[src/rtl/cpu_io_bridge_pkg.sv]
// -----------------------------------------------------------------------------
// cpu_io_pkg
//
// Shared definitions for the host/CPU I/O bridge.
//   DW_DEFAULT    : default data word width (matches the CPU din/dout port)
//   DEPTH_DEFAULT : default number of entries in each bridge FIFO
//   word_t        : one data word at the default width
// -----------------------------------------------------------------------------
package cpu_io_pkg;

    localparam int DW_DEFAULT    = 16;
    localparam int DEPTH_DEFAULT = 8;

    typedef logic [DW_DEFAULT-1:0] word_t;

endpackage : cpu_io_pkg

[src/rtl/cpu_io_bridge_sync_fifo.sv]
// -----------------------------------------------------------------------------
// sync_fifo
//
// Single-clock first-word-fall-through FIFO used for both directions of the
// bridge.
//
// Ports:
//   clk      : clock, all state updates on the rising edge
//   srst     : synchronous active-high reset; clears pointers and count
//              (storage contents are left alone)
//   wr_en    : push wr_data this cycle (ignored when full with no pop)
//   wr_data  : word to push
//   rd_en    : pop the head word this cycle (ignored when empty)
//   rd_data  : current head word, forced to 0 while the FIFO is empty
//   full     : count == DEPTH
//   empty    : count == 0
//   count    : occupancy, 0..DEPTH
// -----------------------------------------------------------------------------
module sync_fifo
    import cpu_io_pkg::*;
#(
    parameter int DW    = DW_DEFAULT,
    parameter int DEPTH = DEPTH_DEFAULT
) (
    input  logic                     clk,
    input  logic                     srst,
    input  logic                     wr_en,
    input  logic [DW-1:0]            wr_data,
    input  logic                     rd_en,
    output logic [DW-1:0]            rd_data,
    output logic                     full,
    output logic                     empty,
    output logic [$clog2(DEPTH):0]   count
);

    localparam int CW = $clog2(DEPTH) + 1;
    localparam int AW = CW - 1;

    // Storage. The head is read asynchronously so a word pushed at one edge
    // is visible on rd_data in the very next cycle (fall-through).
    logic [DW-1:0] mem [DEPTH];

    logic [AW-1:0] wr_ptr_q, wr_ptr_d;
    logic [AW-1:0] rd_ptr_q, rd_ptr_d;
    logic [CW-1:0] count_q,  count_d;

    logic full_w;
    logic empty_w;
    logic do_push;
    logic do_pop;

    assign full_w  = (count_q == CW'(DEPTH));
    assign empty_w = (count_q == '0);

    // Qualify requests locally so the pointers can never run past each other
    // even if a caller forgets to gate. A pop frees the slot the push uses
    // when full, because the head being popped is read before it is written.
    assign do_pop  = rd_en && !empty_w;
    assign do_push = wr_en && (!full_w || do_pop);

    always_comb begin
        wr_ptr_d = wr_ptr_q;
        rd_ptr_d = rd_ptr_q;
        count_d  = count_q;

        // Pointers are exactly AW bits wide, so +1 wraps modulo DEPTH.
        if (do_push) begin
            wr_ptr_d = wr_ptr_q + AW'(1);
        end
        if (do_pop) begin
            rd_ptr_d = rd_ptr_q + AW'(1);
        end

        unique case ({do_push, do_pop})
            2'b10:   count_d = count_q + CW'(1);
            2'b01:   count_d = count_q - CW'(1);
            default: count_d = count_q;
        endcase
    end

    always_ff @(posedge clk) begin
        if (srst) begin
            wr_ptr_q <= '0;
            rd_ptr_q <= '0;
            count_q  <= '0;
        end else begin
            wr_ptr_q <= wr_ptr_d;
            rd_ptr_q <= rd_ptr_d;
            count_q  <= count_d;
        end
    end

    // Storage write has no reset: stale words are unreachable once the
    // pointers are cleared, so there is no need to scrub them.
    always_ff @(posedge clk) begin
        if (do_push && !srst) begin
            mem[wr_ptr_q] <= wr_data;
        end
    end

    assign rd_data = empty_w ? '0 : mem[rd_ptr_q];
    assign full    = full_w;
    assign empty   = empty_w;
    assign count   = count_q;

endmodule : sync_fifo

[src/rtl/cpu_io_bridge.sv]
// -----------------------------------------------------------------------------
// cpu_io_bridge
//
// Host-side I/O bridge for the 16-bit CPU's din/dout port. Host words are
// buffered in an input FIFO and presented on cpu_din; CPU writes on cpu_dout
// are captured in an output FIFO that the host drains with valid/ready.
//
// Ports:
//   clk, sys_rst        : clock and synchronous active-high reset
//   host_in_data/valid  : host -> CPU word and its valid
//   host_in_ready       : input FIFO has room (registered state only)
//   cpu_din/valid       : head of input FIFO, 0 when empty / non-empty flag
//   cpu_din_rd          : CPU consumed cpu_din
//   cpu_dout/_we        : CPU output word and its write strobe
//   host_out_data/valid : head of output FIFO, 0 when empty / non-empty flag
//   host_out_ready      : host accepts host_out_data
//   in_count/out_count  : FIFO occupancies
//   in_underflow        : sticky, cpu_din_rd seen while input FIFO empty
//   out_overflow        : sticky, CPU write dropped because output FIFO full
// -----------------------------------------------------------------------------
module cpu_io_bridge
    import cpu_io_pkg::*;
#(
    parameter int DW    = DW_DEFAULT,
    parameter int DEPTH = DEPTH_DEFAULT
) (
    input  logic                     clk,
    input  logic                     sys_rst,

    input  logic [DW-1:0]            host_in_data,
    input  logic                     host_in_valid,
    output logic                     host_in_ready,

    output logic [DW-1:0]            cpu_din,
    output logic                     cpu_din_valid,
    input  logic                     cpu_din_rd,

    input  logic [DW-1:0]            cpu_dout,
    input  logic                     cpu_dout_we,

    output logic [DW-1:0]            host_out_data,
    output logic                     host_out_valid,
    input  logic                     host_out_ready,

    output logic [$clog2(DEPTH):0]   in_count,
    output logic [$clog2(DEPTH):0]   out_count,
    output logic                     in_underflow,
    output logic                     out_overflow
);

    // ---------------------------------------------------------------------
    // Input path: host -> CPU
    // ---------------------------------------------------------------------
    logic in_full;
    logic in_empty;
    logic in_push;
    logic in_pop;

    // Ready depends only on the registered occupancy. When full, a pop in
    // the same cycle does not open the door; ready rises the cycle after.
    assign host_in_ready = !in_full;
    assign in_push       = host_in_valid && !in_full;
    assign in_pop        = cpu_din_rd && !in_empty;
    assign cpu_din_valid = !in_empty;

    sync_fifo #(
        .DW    (DW),
        .DEPTH (DEPTH)
    ) u_in_fifo (
        .clk     (clk),
        .srst    (sys_rst),
        .wr_en   (in_push),
        .wr_data (host_in_data),
        .rd_en   (in_pop),
        .rd_data (cpu_din),
        .full    (in_full),
        .empty   (in_empty),
        .count   (in_count)
    );

    // ---------------------------------------------------------------------
    // Output path: CPU -> host
    // ---------------------------------------------------------------------
    logic out_full;
    logic out_empty;
    logic out_push;
    logic out_pop;
    logic out_drop;

    assign out_pop        = host_out_ready && !out_empty;
    // A drain in the same cycle frees a slot, so a write at full still lands.
    assign out_push       = cpu_dout_we && (!out_full || out_pop);
    assign out_drop       = cpu_dout_we && out_full && !out_pop;
    assign host_out_valid = !out_empty;

    sync_fifo #(
        .DW    (DW),
        .DEPTH (DEPTH)
    ) u_out_fifo (
        .clk     (clk),
        .srst    (sys_rst),
        .wr_en   (out_push),
        .wr_data (cpu_dout),
        .rd_en   (out_pop),
        .rd_data (host_out_data),
        .full    (out_full),
        .empty   (out_empty),
        .count   (out_count)
    );

    // ---------------------------------------------------------------------
    // Sticky error flags, cleared only by reset
    // ---------------------------------------------------------------------
    logic in_underflow_q, in_underflow_d;
    logic out_overflow_q, out_overflow_d;

    always_comb begin
        in_underflow_d = in_underflow_q;
        out_overflow_d = out_overflow_q;
        // A read against an empty FIFO is flagged even when a push lands in
        // the same cycle; that word was not yet visible to the CPU.
        if (cpu_din_rd && in_empty) begin
            in_underflow_d = 1'b1;
        end
        if (out_drop) begin
            out_overflow_d = 1'b1;
        end
    end

    always_ff @(posedge clk) begin
        if (sys_rst) begin
            in_underflow_q <= 1'b0;
            out_overflow_q <= 1'b0;
        end else begin
            in_underflow_q <= in_underflow_d;
            out_overflow_q <= out_overflow_d;
        end
    end

    assign in_underflow = in_underflow_q;
    assign out_overflow = out_overflow_q;

endmodule : cpu_io_bridge

[config.mk]
export PLATFORM = asap7
export DESIGN_NAME = cpu_io_bridge
export DESIGN_NICKNAME = d
export VERILOG_FILES = /design/src/rtl/cpu_io_bridge_pkg.sv /design/src/rtl/cpu_io_bridge_sync_fifo.sv /design/src/rtl/cpu_io_bridge.sv
export SDC_FILE = /design/constraint.sdc
export NUM_CORES = 1
export LEC_CHECK = 0
export ABC_AREA = 1
export BUFFER_PORTS_ARGS = -buffer_cell BUFx4_ASAP7_75t_R
export CORE_MARGIN = 0.5
export CORE_UTILIZATION = 49
export CORNER = TC
export CTS_CLUSTER_DIAMETER = 5
export CTS_CLUSTER_SIZE = 25
export DETAILED_ROUTE_END_ITERATION = 10
export PLACE_DENSITY_LB_ADDON = 0.2
export SLEW_MARGIN = 20
export SYNTH_ARGS = -nofsm -noshare
export SYNTH_HDL_FRONTEND = slang
export SYNTH_SLANG_ARGS = --single-unit
[constraint.sdc]
# times in ps, capacitances in fF
create_clock -name clk -period 430 [get_ports clk]
set_input_delay 43 -clock clk [delete_from_list [all_inputs] [get_ports clk]]
set_output_delay 43 -clock clk [all_outputs]
set_load 5 [all_outputs]
Yosys cells after proc, flatten, opt, wreduce, memory -nomap -nowiden. Memories as Yosys holds them, arrays and structs flattened. A register that Yosys moved wholly into a read port is not among the register bits. Cells that the tools add are included.

Add/sub/neg operators: 8. $mul: 0. Divide/modulo/power cells: 0. Magnitude comparators: 0. Equality and inequality tests: 6. Shift operators: 0. Mux-type cells: 12. Bitwise gates (word level): 0. Reductions and logical operators: 26.

Operators with widths (count): $mux W16 (2); $pmux W4 S2 (2); $logic_and A1 B1 Y1 (13); $add A3 B1 Y3 const B (4); $mux W3 (4); $add A4 B1 Y4 const B (2); $eq A4 B4 Y1 const B (2); $logic_not A4 Y1 (2); $sub A4 B1 Y4 const B (2); $logic_not A1 Y1 (6); $eq A2 B1 Y1 const B (2); $eq A2 B2 Y1 const B (2); $mux W1 (4); $reduce_bool A2 Y1 (2); $logic_or A1 B1 Y1 (3).

Register bits: 22. Latch bits: 0. RAM bits: 256. ROM bits: 0. Word-level logic and storage cells: 62. Memories: 2.

Memory list: u_in_fifo.mem (depth 8, bits a word 16, read ports 1, clocked after Yosys merged registers in 1, wr ports 1, line cpu_io_bridge_sync_fifo.sv:41) `logic [DW-1:0] mem [DEPTH];`; u_out_fifo.mem (depth 8, bits a word 16, read ports 1, clocked after Yosys merged registers in 1, wr ports 1, line cpu_io_bridge_sync_fifo.sv:41).

Longest topological paths before layout. Gate-level depths: netlist of the first run.

Word-level depth: 9. Depth in mapped cells: 12. Gate-level depth less buffers: 11.

Cells and area by module. A second synthesis of the first run with hierarchy kept.

Cell total of the unflattened synthesis: 1983. Area, all modules: 244.798 µm².

Modules (own cells, without submodules): sync_fifo (instances 2, cells an instance 983, area an instance 121.481 µm², seq. area each 41.116 µm²); cpu_io_bridge (instances 1, cells an instance 17, area an instance 1.837 µm², seq. area each 0.583 µm²).

Worst setup path after synthesis of the first run. No wires, ideal clock.

Kind: register to register. Start: register u_in_fifo.count_q[0], in the netlist u_in_fifo.count[0]. End: register u_in_fifo.count_q[2], in the netlist u_in_fifo.count[2]. Library setup time: 21.4 ps. Arrival time: 304.5 ps. Data required time: 408.6 ps. Slack: 104.1 ps. Stages on the path, launching flop included: 11. Path buffers: 0. Path through: DFFHQNx1 > INVx5 > NOR2x2 > NAND2x2 > NAND2x2 > NOR2x1 > FAx1 > XOR2x2 > NOR3x1 > AOI21x1 > AOI21x1.

Longest elaborated chain between the ends: 8. Elaborated cells between the ends (all ways): 15. Classes of those cells: add/sub (2); eq/ne (3); mux (1); reduce/logical (9).

Ends and longest elaborated chain: start, declared (line cpu_io_bridge_sync_fifo.sv:45) `logic [CW-1:0] count_q, count_d;`; start signal, assigned (line cpu_io_bridge_sync_fifo.sv:89) `count_q <= count_d;`; $logic_not A4 Y1 (*) (line cpu_io_bridge_sync_fifo.sv:53) `assign empty_w = (count_q == '0);`; $logic_not A1 Y1 (*); via cpu_din_valid (line cpu_io_bridge.sv:35) `output logic cpu_din_valid,`; $logic_and A1 B1 Y1 (line cpu_io_bridge.sv:63) `assign in_pop = cpu_din_rd && !in_empty;`; $logic_and A1 B1 Y1 (*) (line cpu_io_bridge_sync_fifo.sv:58) `assign do_pop = rd_en && !empty_w;`; $logic_or A1 B1 Y1 (line cpu_io_bridge_sync_fifo.sv:59) `assign do_push = wr_en && (!full_w || do_pop);`; $logic_and A1 B1 Y1 (line cpu_io_bridge_sync_fifo.sv:59); $eq A2 B1 Y1 / $eq A2 B2 Y1 (equally long branches) (line cpu_io_bridge_sync_fifo.sv:74) `unique case ({do_push, do_pop})`; $pmux W4 S2 / $reduce_bool A2 Y1 (equally long branches).

Mark *: on every way through the listed nets, which the timed path passes. The rest lies on a longest branch. A chain may end at the register's enable or synchronous reset.

==> results.yml, run 1 <==
floorplan:
  start_util_pct: 49.2
  floorplan.die_area_um2: 513
  core_um2: 467
  row_count: 80
  dieWidth_um: 22.7
  floorplan.io_pins: 83
  floorplan.die.height_um: 22.7
yosys:
  synth-compound-area-share_pct: 25.5
  synth_fa_ha_area_share_pct: 0.178
  synth_comb_area_leader: "simple AND/OR/NAND/NOR gates"
  post_synth_xor_area_fraction_pct: 0.209
  yosys_register_bits: 284
  synth_top_cell_area_share_pct: 36.1
  synth_simple_gate_area_share_pct: 29.3
  synthesis.instances: 1790
  synth_fp_nets: 1830
  ys_warn_count: 1
  synth_largest_area_cell: "DFFHQNx1"
  synth-async-reset-ratio_pct: 0
  synth-main-ff-cell: "DFFHQNx1"
  post-synth-top-count-cell: "AO21x1"
  netlist_top_cells_count: "AO21x1 (519), DFFHQNx1 (284), NAND2x1 (211)"
  synth.yosys.seq_area_share_pct: 36.1
  ys_types: 31
  synth.avg_cell_area_um2: 0.128
  syn-cell-area_um2: 230
  yosys-top-cells-area: "DFFHQNx1 (36%), AO21x1 (20%), NAND3x1 (9.2%)"
worst_setup_path:
  timing.critical_path.mode_cell: "AO21x1"
  worstPathCellList: "BUFx5 > AO21x1 > AO21x1 > AO21x1 > AOI21x1 > BUFx4"
  crit_path_top_delay_cell: "DFFHQNx2"
  worst_ep_required_time_ps: 387
  critPathMaxFanout: 64
  sum_of_buffers_and_inverters_on_the_critical_path: 2
  worst_ep_arrival_time_ps: 373
  timing_worst_setup_path_type: "register to output port"
  kind_of_cell_adding_the_most_delay_to_the_critical_path: "compound AO/OA/AOI/OAI gates"
  cp-end-kind: "output port"
  slowest_delay_ps: 64
  kind_of_start_point_of_the_critical_path: "register"
pwr:
  power.leakage_uw: 0.229
  power.total_uw: 3470
  power_density_nw_per_um2: 13700
  ir_worst_vdd_mv: 9.99
final_layout:
  seq_area_um2: 82.8
  final_layout_size_suffix_gt1_share_pct: 21.6
  layout.nets: 1830
  area_growth_syn_to_layout_pct: 10.7
  final_core_util_pct: 54.5
  diodes_inserted: 0
  filler_cell_count: 2332
  area_of_the_multi_input_gates_um2: 127
sta:
  setup_viol: 0
  finalClockSkew_ps: 11.1
  relSlewSlack_pct: 32.2
  fin_crit_sh_pct: 96.7
  hold_ws_ps: 3.05
  final_critical_path_setup_slack_ps: 14.2
  final.min_clock_period_ps: 416
  timing.setup.tns_ps: 0
  grt_setup_unrepaired: "false"
  final_report_max_slew_violation_count: 0
  timing.final.hold_violations: 0
  max_freq_mhz: 2400
  worst_pin_slew_ps: 217
placement:
  post-dp-hpwl_um: 2900
  placement.setup.worst_slack_ps: 76.0
  routabilityCongestion: 0.536
  port_buffers: 82
outcome:
  run_status: "finished clean"
cts:
  cts.path.max_buffers: 3
  clock_tree.root_cell: "BUFx8"
  cts_num_sinks: 284
  clkSlewWorstSetupHoldPaths_ps: 13
  cts_tree: "done"
  clock_tree.htree_level_count: 2
  inserted_clock_buffers: 43
  clkLatencyLatePin_ps: 97
grt:
  vias_in_the_first_global_route: 14600
  first_pass_grt_wire_length_um: 7820
  global_route.overflow_total: 0
  maximum_number_of_pins_on_one_net_before_global_route_repair: 73
  gr-usage-all-layers_pct: 11.9
run:
  cap_viol_max_count: 0
drt:
  dr_iter_0_viols: 359
  antenna_violating_nets_post_route: 0
  total_routed_wirelength_um: 5040
  drtPass1Iterations: 4
  m4_wire_length_um: 510
  drcViolationCount: 0
  m3_wirelength_um: 2380
  via_per_inst: 8.06
  dr_total_vias: 16000
  detail_route.wirelength.m2_um: 2060
  wl_per_cell_um: 2.54
min_path:
  worst_hold_path_type: "input port to register"
[worst min-delay path, cell delays in order]
cell and delay (ps):
BUFx2 15, BUFx4 29, NAND3x1 17, NAND2x1 10
[metrics by stage]
step	std cells	instance area (um^2)
3_3_place_gp	1867	230
4_1_cts	1982	254
3_5_place_dp	1867	230
5_1_grt	1984	254
2_1_floorplan	1790	230
6_report	1984	254
[path summary, 6_finish.rpt]
kind / slack, ps / start / to / depth (start not counted)
min reg2reg: 54 / out_overflow / out_overflow / 1
min: 3 / cpu_dout[15] / u_out_fifo.mem[2][15] / 4
max: 14 / register / host_out_data[8] / 6
max reg2reg: 69 / u_in_fifo.count[0] / u_in_fifo.mem[3][11] / 8
[cell families (layout without fill, tap and decap cells)]
logic type	after synthesis	count (layout)
DFF	284	284
and+or+nand+nor	585	585
AOI/OAI and AO/OA	641	641
adders and majority gates	2	2
xor gates and xnor gates	3	3
buffers and inverters	275	309
[state kept, by name, summed over array words and instances (netlist names), named ones only]
register             cells
u_in_fifo.rd_ptr_q       3
u_in_fifo.wr_ptr_q       3
u_in_fifo.count          4
u_out_fifo.count         4
u_in_fifo.mem          128
u_out_fifo.wr_ptr_q      3
u_out_fifo.mem         128
u_out_fifo.rd_ptr_q      3
in_underflow             1
out_overflow             1
[power by group]
part	internal, uW	total [uW]	switching (uW)
Sequential	1050	1140	90.1
Combinational	455	1020	561
Clock	865	1320	450
[what timing repair did]
action,in CTS,in global routing
pin swaps,0,0
hold buffers,36,1
setup buffers,0,1
gates resized for setup,1,7
hold endpoints to repair,133,1
endpoints found under the setup margin,4,29
[cells in the final DEF (no fill, tap or decap), types with 2 or more instances in the layout]
cell type	instances
DFFHQNx1	282
OR3x1	4
BUFx10	2
AND3x1	12
XOR2x2	3
BUFx6f	14
BUFx16f	39
AOI21x1	45
CKINVDCx5p33	4
DFFHQNx2	2
OAI21x1	12
INVx6	3
BUFx3	19
BUFx2	39
AO21x2	60
OA21x2	5
INVx5	5
CKINVDCx6p67	3
BUFx24	6
NOR3x1	2
NAND2x1	211
FAx1	2
AO21x1	519
AND2x2	8
NAND3x1	132
NOR2x2	3
INVx1	65
INVx3	5
NAND2x2	65
OR4x1	128
AND3x4	2
BUFx4	82
INVx2	7
NOR2x1	16
BUFx8	5
BUFx4f	6
[area by class of cell]
cell class	instances	area share (%)
flip-flops and latches	284	32.6
clock buffers	58	6.67
multi-input cells	1231	49.9
repair buffers	155	5.98
well taps	160	1.84
inverters	75	1.38
clock inverters	21	1.66
[layer usage]
metal	GRT usage (%)	part of all wire, %	vias to the layer above
M1	-	-	6172
M2	30.5	41	8860
M3	22.7	47	856
M4	3.01	10	101
M5	1.87	1.9	0
M6	0	0	0
M7	0	0	-
Note: power is estimated with default switching activity, not from simulation.
==> run 2, diff against run 1 <==
--- a/config.mk
+++ b/config.mk
@@ -8,7 +8,7 @@
 export ABC_AREA = 1
 export BUFFER_PORTS_ARGS = -buffer_cell BUFx4_ASAP7_75t_R
 export CORE_MARGIN = 0.5
-export CORE_UTILIZATION = 49
+export CORE_UTILIZATION = 60
 export CORNER = TC
 export CTS_CLUSTER_DIAMETER = 5
 export CTS_CLUSTER_SIZE = 25
==> results.yml, run 2 (synthesis gave the netlist of run 1 again) <==
worst_setup_path:
  worst_ep_arrival_time_ps: 373
  cp-end-kind: "output port"
  worst_ep_required_time_ps: 387
  critPathMaxFanout: 64
  r2r.worst_path.cells: 8
  timing_worst_setup_path_type: "register to output port"
  rrSetupSlack_ps: 77
  kind_of_start_point_of_the_critical_path: "register"
sta:
  grt_setup_unrepaired: "false"
  final_report_max_slew_violation_count: 0
  final.min_clock_period_ps: 416
  timing.setup.tns_ps: 0
  worst_pin_slew_ps: 240
  relSlewSlack_pct: 24.9
  fin_crit_sh_pct: 96.8
  finalClockSkew_ps: 8.65
  timing.final.hold_violations: 0
  setup_viol: 0
  hold_ws_ps: 7.25
  max_freq_mhz: 2400
grt:
  vias_in_the_first_global_route: 14600
  first_pass_grt_wire_length_um: 7530
  maximum_number_of_pins_on_one_net_before_global_route_repair: 137
  global_route.overflow_total: 0
  gr-usage-all-layers_pct: 13.5
outcome:
  run_status: "finished clean"
drt:
  dr_total_vias: 16300
  via_per_inst: 8.12
  dr_iter_0_viols: 305
  drtPass1Iterations: 5
  antenna_violating_nets_post_route: 0
  detail_route.wirelength.m2_um: 1890
  wl_per_cell_um: 2.39
  m4_wire_length_um: 554
  total_routed_wirelength_um: 4780
  m3_wirelength_um: 2240
  drcViolationCount: 0
pwr:
  power.leakage_uw: 0.218
  power_density_nw_per_um2: 11900
  ir_worst_vdd_mv: 4.10
placement:
  dpl_cell_area_um2: 230
  post-dp-hpwl_um: 2760
  port_buffers: 82
  routabilityCongestion: 0.556
final_layout:
  layout.cell_area.non_filler_um2: 248
  area_of_the_multi_input_gates_um2: 127
  layout.nets: 1869
  filler_cell_count: 1902
  leading_cell_types_in_the_layout_fill_and_taps_excluded: "AO21x1 (519), DFFHQNx1 (282), NAND2x1 (211)"
  top_regs: "u_in_fifo.mem: 128 flops, u_out_fifo.mem: 128 flops"
  final_layout_size_suffix_gt1_share_pct: 23.0
  seq_area_um2: 82.8
  most_common_library_cell_in_the_layout_ignoring_fill_and_taps: "AO21x1"
  area_growth_syn_to_layout_pct: 7.95
  diodes_inserted: 0
floorplan:
  row_count: 72
  start_util_pct: 60.6
  core_um2: 379
  dieWidth_um: 20.6
  floorplan.die_area_um2: 423
  floorplan.die.height_um: 20.6
  floorplan.io_pins: 83
cts:
  cts_num_sinks: 284
  cts_tree: "done"
  cts.path.max_buffers: 3
  inserted_clock_buffers: 40
  clkLatencyLatePin_ps: 102
  clock_tree.root_cell: "BUFx4"
  clock_tree.htree_level_count: 2
  clkSlewWorstSetupHoldPaths_ps: 21
min_path:
  worst_hold_path_type: "input port to register"
  holdPathStages: 4
run:
  cap_viol_max_count: 0
-- run 2: cell types whose count changed in the layout (fill, tap and decap cells not counted), moves of 5 or more --
cell | before | now
BUFx4 | 82 | 87
BUFx3 | 19 | 24
BUFx10 | 2 | 7
BUFx8 | 5 | 35
BUFx16f | 39 | 0
BUFx2 | 39 | 79
-- run 2: through the flow --
stage                     power [uW]  worst slack [ps]  utilization (%)  cells
after floorplan                 1990               104                -   1790
after global placement          2150              95.1             60.6   1854
after detailed placement        2160              88.8             60.6   1854
after CTS                       2950             0.295             65.3   1996
after global routing            3030             0.155             65.4   2002
final                           2950              13.7             65.4   2002
-- run 2: worst max-delay path, cell delays in order (launching register included) --
cell      delay (ps)
DFFHQNx2          69
BUFx6f            38
AO21x1            39
AO21x1            23
AO21x1            22
AOI21x1           14
BUFx4             35
-- run 2: per-layer routing --
| layer | up-vias | part of all wire [%] | GRT usage (%) |
|---|---|---|---|
| M6 | 0 | 0.063 | 0 |
| M4 | 116 | 12 | 3.08 |
| M3 | 1009 | 47 | 25.6 |
| M2 | 8879 | 39 | 34.7 |
| M7 | - | 0 | 0 |
| M1 | 6246 | - | - |
| M5 | 2 | 2.0 | 2.71 |
-- run 2: worst paths after layout --
kind | startpoint | to
hold / removal | sys_rst | u_out_fifo.count[2]
hold reg to reg | out_overflow | out_overflow
setup / recovery | register | cpu_din[15]
setup reg to reg | u_in_fifo.count[0] | u_in_fifo.mem[5][13]
-- run 2: cell type report --
type / instances / area share [%]
flip-flops and latches: 284 / 33.4
clock buffers: 56 / 3.86
well taps: 144 / 1.69
multi-input cells: 1231 / 51.2
clock inverters: 15 / 1.08
repair buffers: 197 / 7.38
inverters: 75 / 1.41
-- run 2: report_power, final --
part	internal, uW	total [uW]	switching (uW)
sequential	1040	1130	90.1
combinational	463	1020	559
clock	454	797	342
-- run 2: timing repair --
item                                   in CTS  in global routing
setup buffers                               0                  2
pin swaps                                   0                  0
setup endpoints to repair                  23                 30
endpoints found under the hold margin     243                 13
cloned                                      0                  0
resized for setup                           5                 11
hold buffers                               71                  4
==> run 3, diff against run 2 <==
--- a/config.mk
+++ b/config.mk
@@ -7,8 +7,9 @@
 export LEC_CHECK = 0
 export ABC_AREA = 1
 export BUFFER_PORTS_ARGS = -buffer_cell BUFx4_ASAP7_75t_R
+export CAP_MARGIN = 30
 export CORE_MARGIN = 0.5
-export CORE_UTILIZATION = 60
+export CORE_UTILIZATION = 25
 export CORNER = TC
 export CTS_CLUSTER_DIAMETER = 5
 export CTS_CLUSTER_SIZE = 25
==> results.yml, run 3 (synthesis gave the netlist of run 1 again) <==
outcome:
  run_status: "finished clean"
min_path:
  hold_path_end: "u_out_fifo.mem[0][3]"
  worst_hold_path_type: "input port to register"
  hold_path_startpoint: "cpu_dout[3]"
  holdPathStages: 4
worst_setup_path:
  timing.critical_path.mode_cell: "AO21x1"
  worst_ep_required_time_ps: 387
  sum_of_buffers_and_inverters_on_the_critical_path: 3
  cp-end-kind: "output port"
  worst_ep_arrival_time_ps: 371
  slowest_delay_ps: 62
  worstPathCellList: "INVx3 > BUFx12f > AO21x1 > AO21x1 > AO21x1 > AOI21x1 > BUFx4"
  r2r.worst_path.cells: 7
  critPathMaxFanout: 48
  cp.depth: 7
  timing_worst_setup_path_type: "register to output port"
  critical_path.reg2reg.startpoint: "u_in_fifo.count[0]"
  rrSetupSlack_ps: 72
  crit_path_top_delay_cell: "DFFHQNx2"
  r2r-end: "u_in_fifo.mem[7][7]"
  kind_of_start_point_of_the_critical_path: "register"
  kind_of_cell_adding_the_most_delay_to_the_critical_path: "compound AO/OA/AOI/OAI gates"
grt:
  gr-usage-all-layers_pct: 7.36
  maximum_number_of_pins_on_one_net_before_global_route_repair: 70
  first_pass_grt_wire_length_um: 8880
  global_route.overflow_total: 0
  vias_in_the_first_global_route: 15200
cts:
  cts_tree: "done"
  clkSlewWorstSetupHoldPaths_ps: 9
  clock_tree.htree_level_count: 3
  inserted_clock_buffers: 68
  cts.path.max_buffers: 3
  clock_tree.root_cell: "BUFx8"
  cts_num_sinks: 284
  clkLatencyLatePin_ps: 96
drt:
  via_per_inst: 7.55
  top_layer: "M5"
  wl_per_cell_um: 2.73
  drtPass1Iterations: 4
  m3_wirelength_um: 2740
  dr_iter_0_viols: 342
  total_routed_wirelength_um: 5940
  m4_wire_length_um: 370
  detail_route.wirelength.m2_um: 2660
  drcViolationCount: 0
  dr_total_vias: 16400
  antenna_violating_nets_post_route: 0
sta:
  final_report_max_slew_violation_count: 0
  finalClockSkew_ps: 7.56
  timing.setup.tns_ps: 0
  worst_pin_slew_ps: 235
  fin_crit_sh_pct: 96.2
  timing.final.hold_violations: 0
  setup_viol: 0
  max_freq_mhz: 2420
  grt_setup_unrepaired: "false"
  relSlewSlack_pct: 26.4
  final.min_clock_period_ps: 414
floorplan:
  dieWidth_um: 31.3
  row_count: 112
  core_um2: 914
  floorplan.die_area_um2: 980
  floorplan.die.height_um: 31.3
  start_util_pct: 25.1
  floorplan.io_pins: 83
final_layout:
  layout.nets: 1886
  top_regs: "u_in_fifo.mem: 128 flops, u_out_fifo.mem: 128 flops"
  leading_cell_types_in_the_layout_fill_and_taps_excluded: "AO21x1 (519), DFFHQNx1 (282), NAND2x1 (211)"
  most_common_library_cell_in_the_layout_ignoring_fill_and_taps: "AO21x1"
  area_of_the_multi_input_gates_um2: 127
  diodes_inserted: 0
  area_growth_syn_to_layout_pct: 15.9
  final_layout_size_suffix_gt1_share_pct: 24.5
  seq_area_um2: 82.8
  filler_cell_count: 4032
  layout.cell_area.non_filler_um2: 266
pwr:
  power_density_nw_per_um2: 14600
  ir_worst_vdd_mv: 3.45
  power.leakage_uw: 0.243
placement:
  dpl_cell_area_um2: 234
  port_buffers: 82
  routabilityCongestion: 0.524
  post-dp-hpwl_um: 3330
run:
  cap_viol_max_count: 0
run 3: per-layer routing:
layer | up-vias | GRT usage, %
M7 | - | 0
M3 | 678 | 13.9
M1 | 6299 | -
M4 | 163 | 1.79
M5 | 0 | 1.74
M6 | 0 | 0
M2 | 9282 | 18.5
run 3: cell type report:
class                   count  share of cell area (%)
flip-flops and latches    284                    31.1
inverters                  75                    1.31
clock inverters            11                   0.635
well taps                 281                    3.08
repair buffers            186                    6.64
multi-input cells        1231                    47.6
clock buffers             108                    9.58
run 3: worst max-delay path by stage:
stage	slack, ps	from	endpoint
after floorplan	104	u_in_fifo.count[0]	u_in_fifo.count[2]
after global placement	85	u_out_fifo.count[2]	u_out_fifo.mem[1][1]
after detailed placement	86	u_out_fifo.count[3]	u_out_fifo.mem[3][1]
after CTS	3	register	cpu_din[15]
after global routing	2	register	cpu_din[15]
final	16	register	cpu_din[15]
run 3: through the flow:
step	setup WS (ps)	total power, uW	util (%)	hold WS, ps	std cells
floorplan	104	1990	-	51.9	1790
global placement	85.1	2180	25.6	54.2	1994
detailed placement	86.0	2190	25.6	54.0	1994
CTS	3.45	3920	29.1	0.106	2175
global route	2.08	4020	29.1	1.28	2176
finish	16.5	3900	29.1	7.51	2176
run 3: tightest hold or removal path: stages:
cell     delay (ps)
BUFx2            16
BUFx4            29
NAND3x1          17
NAND2x1          10
run 3: what timing repair did:
item                       4_1_cts  5_1_grt
gates resized for setup          3        5
hold buffers                    62        0
hold endpoints to repair       172        0
setup buffers                    0        1
setup endpoints to repair        5        9
run 3: power by group:
part	switching (uW)	leakage, uW	internal [uW]
combinational	571	0.139	463
clock	498	0.0405	1220
sequential	94.1	0.0631	1050
total	1160	0.243	2740
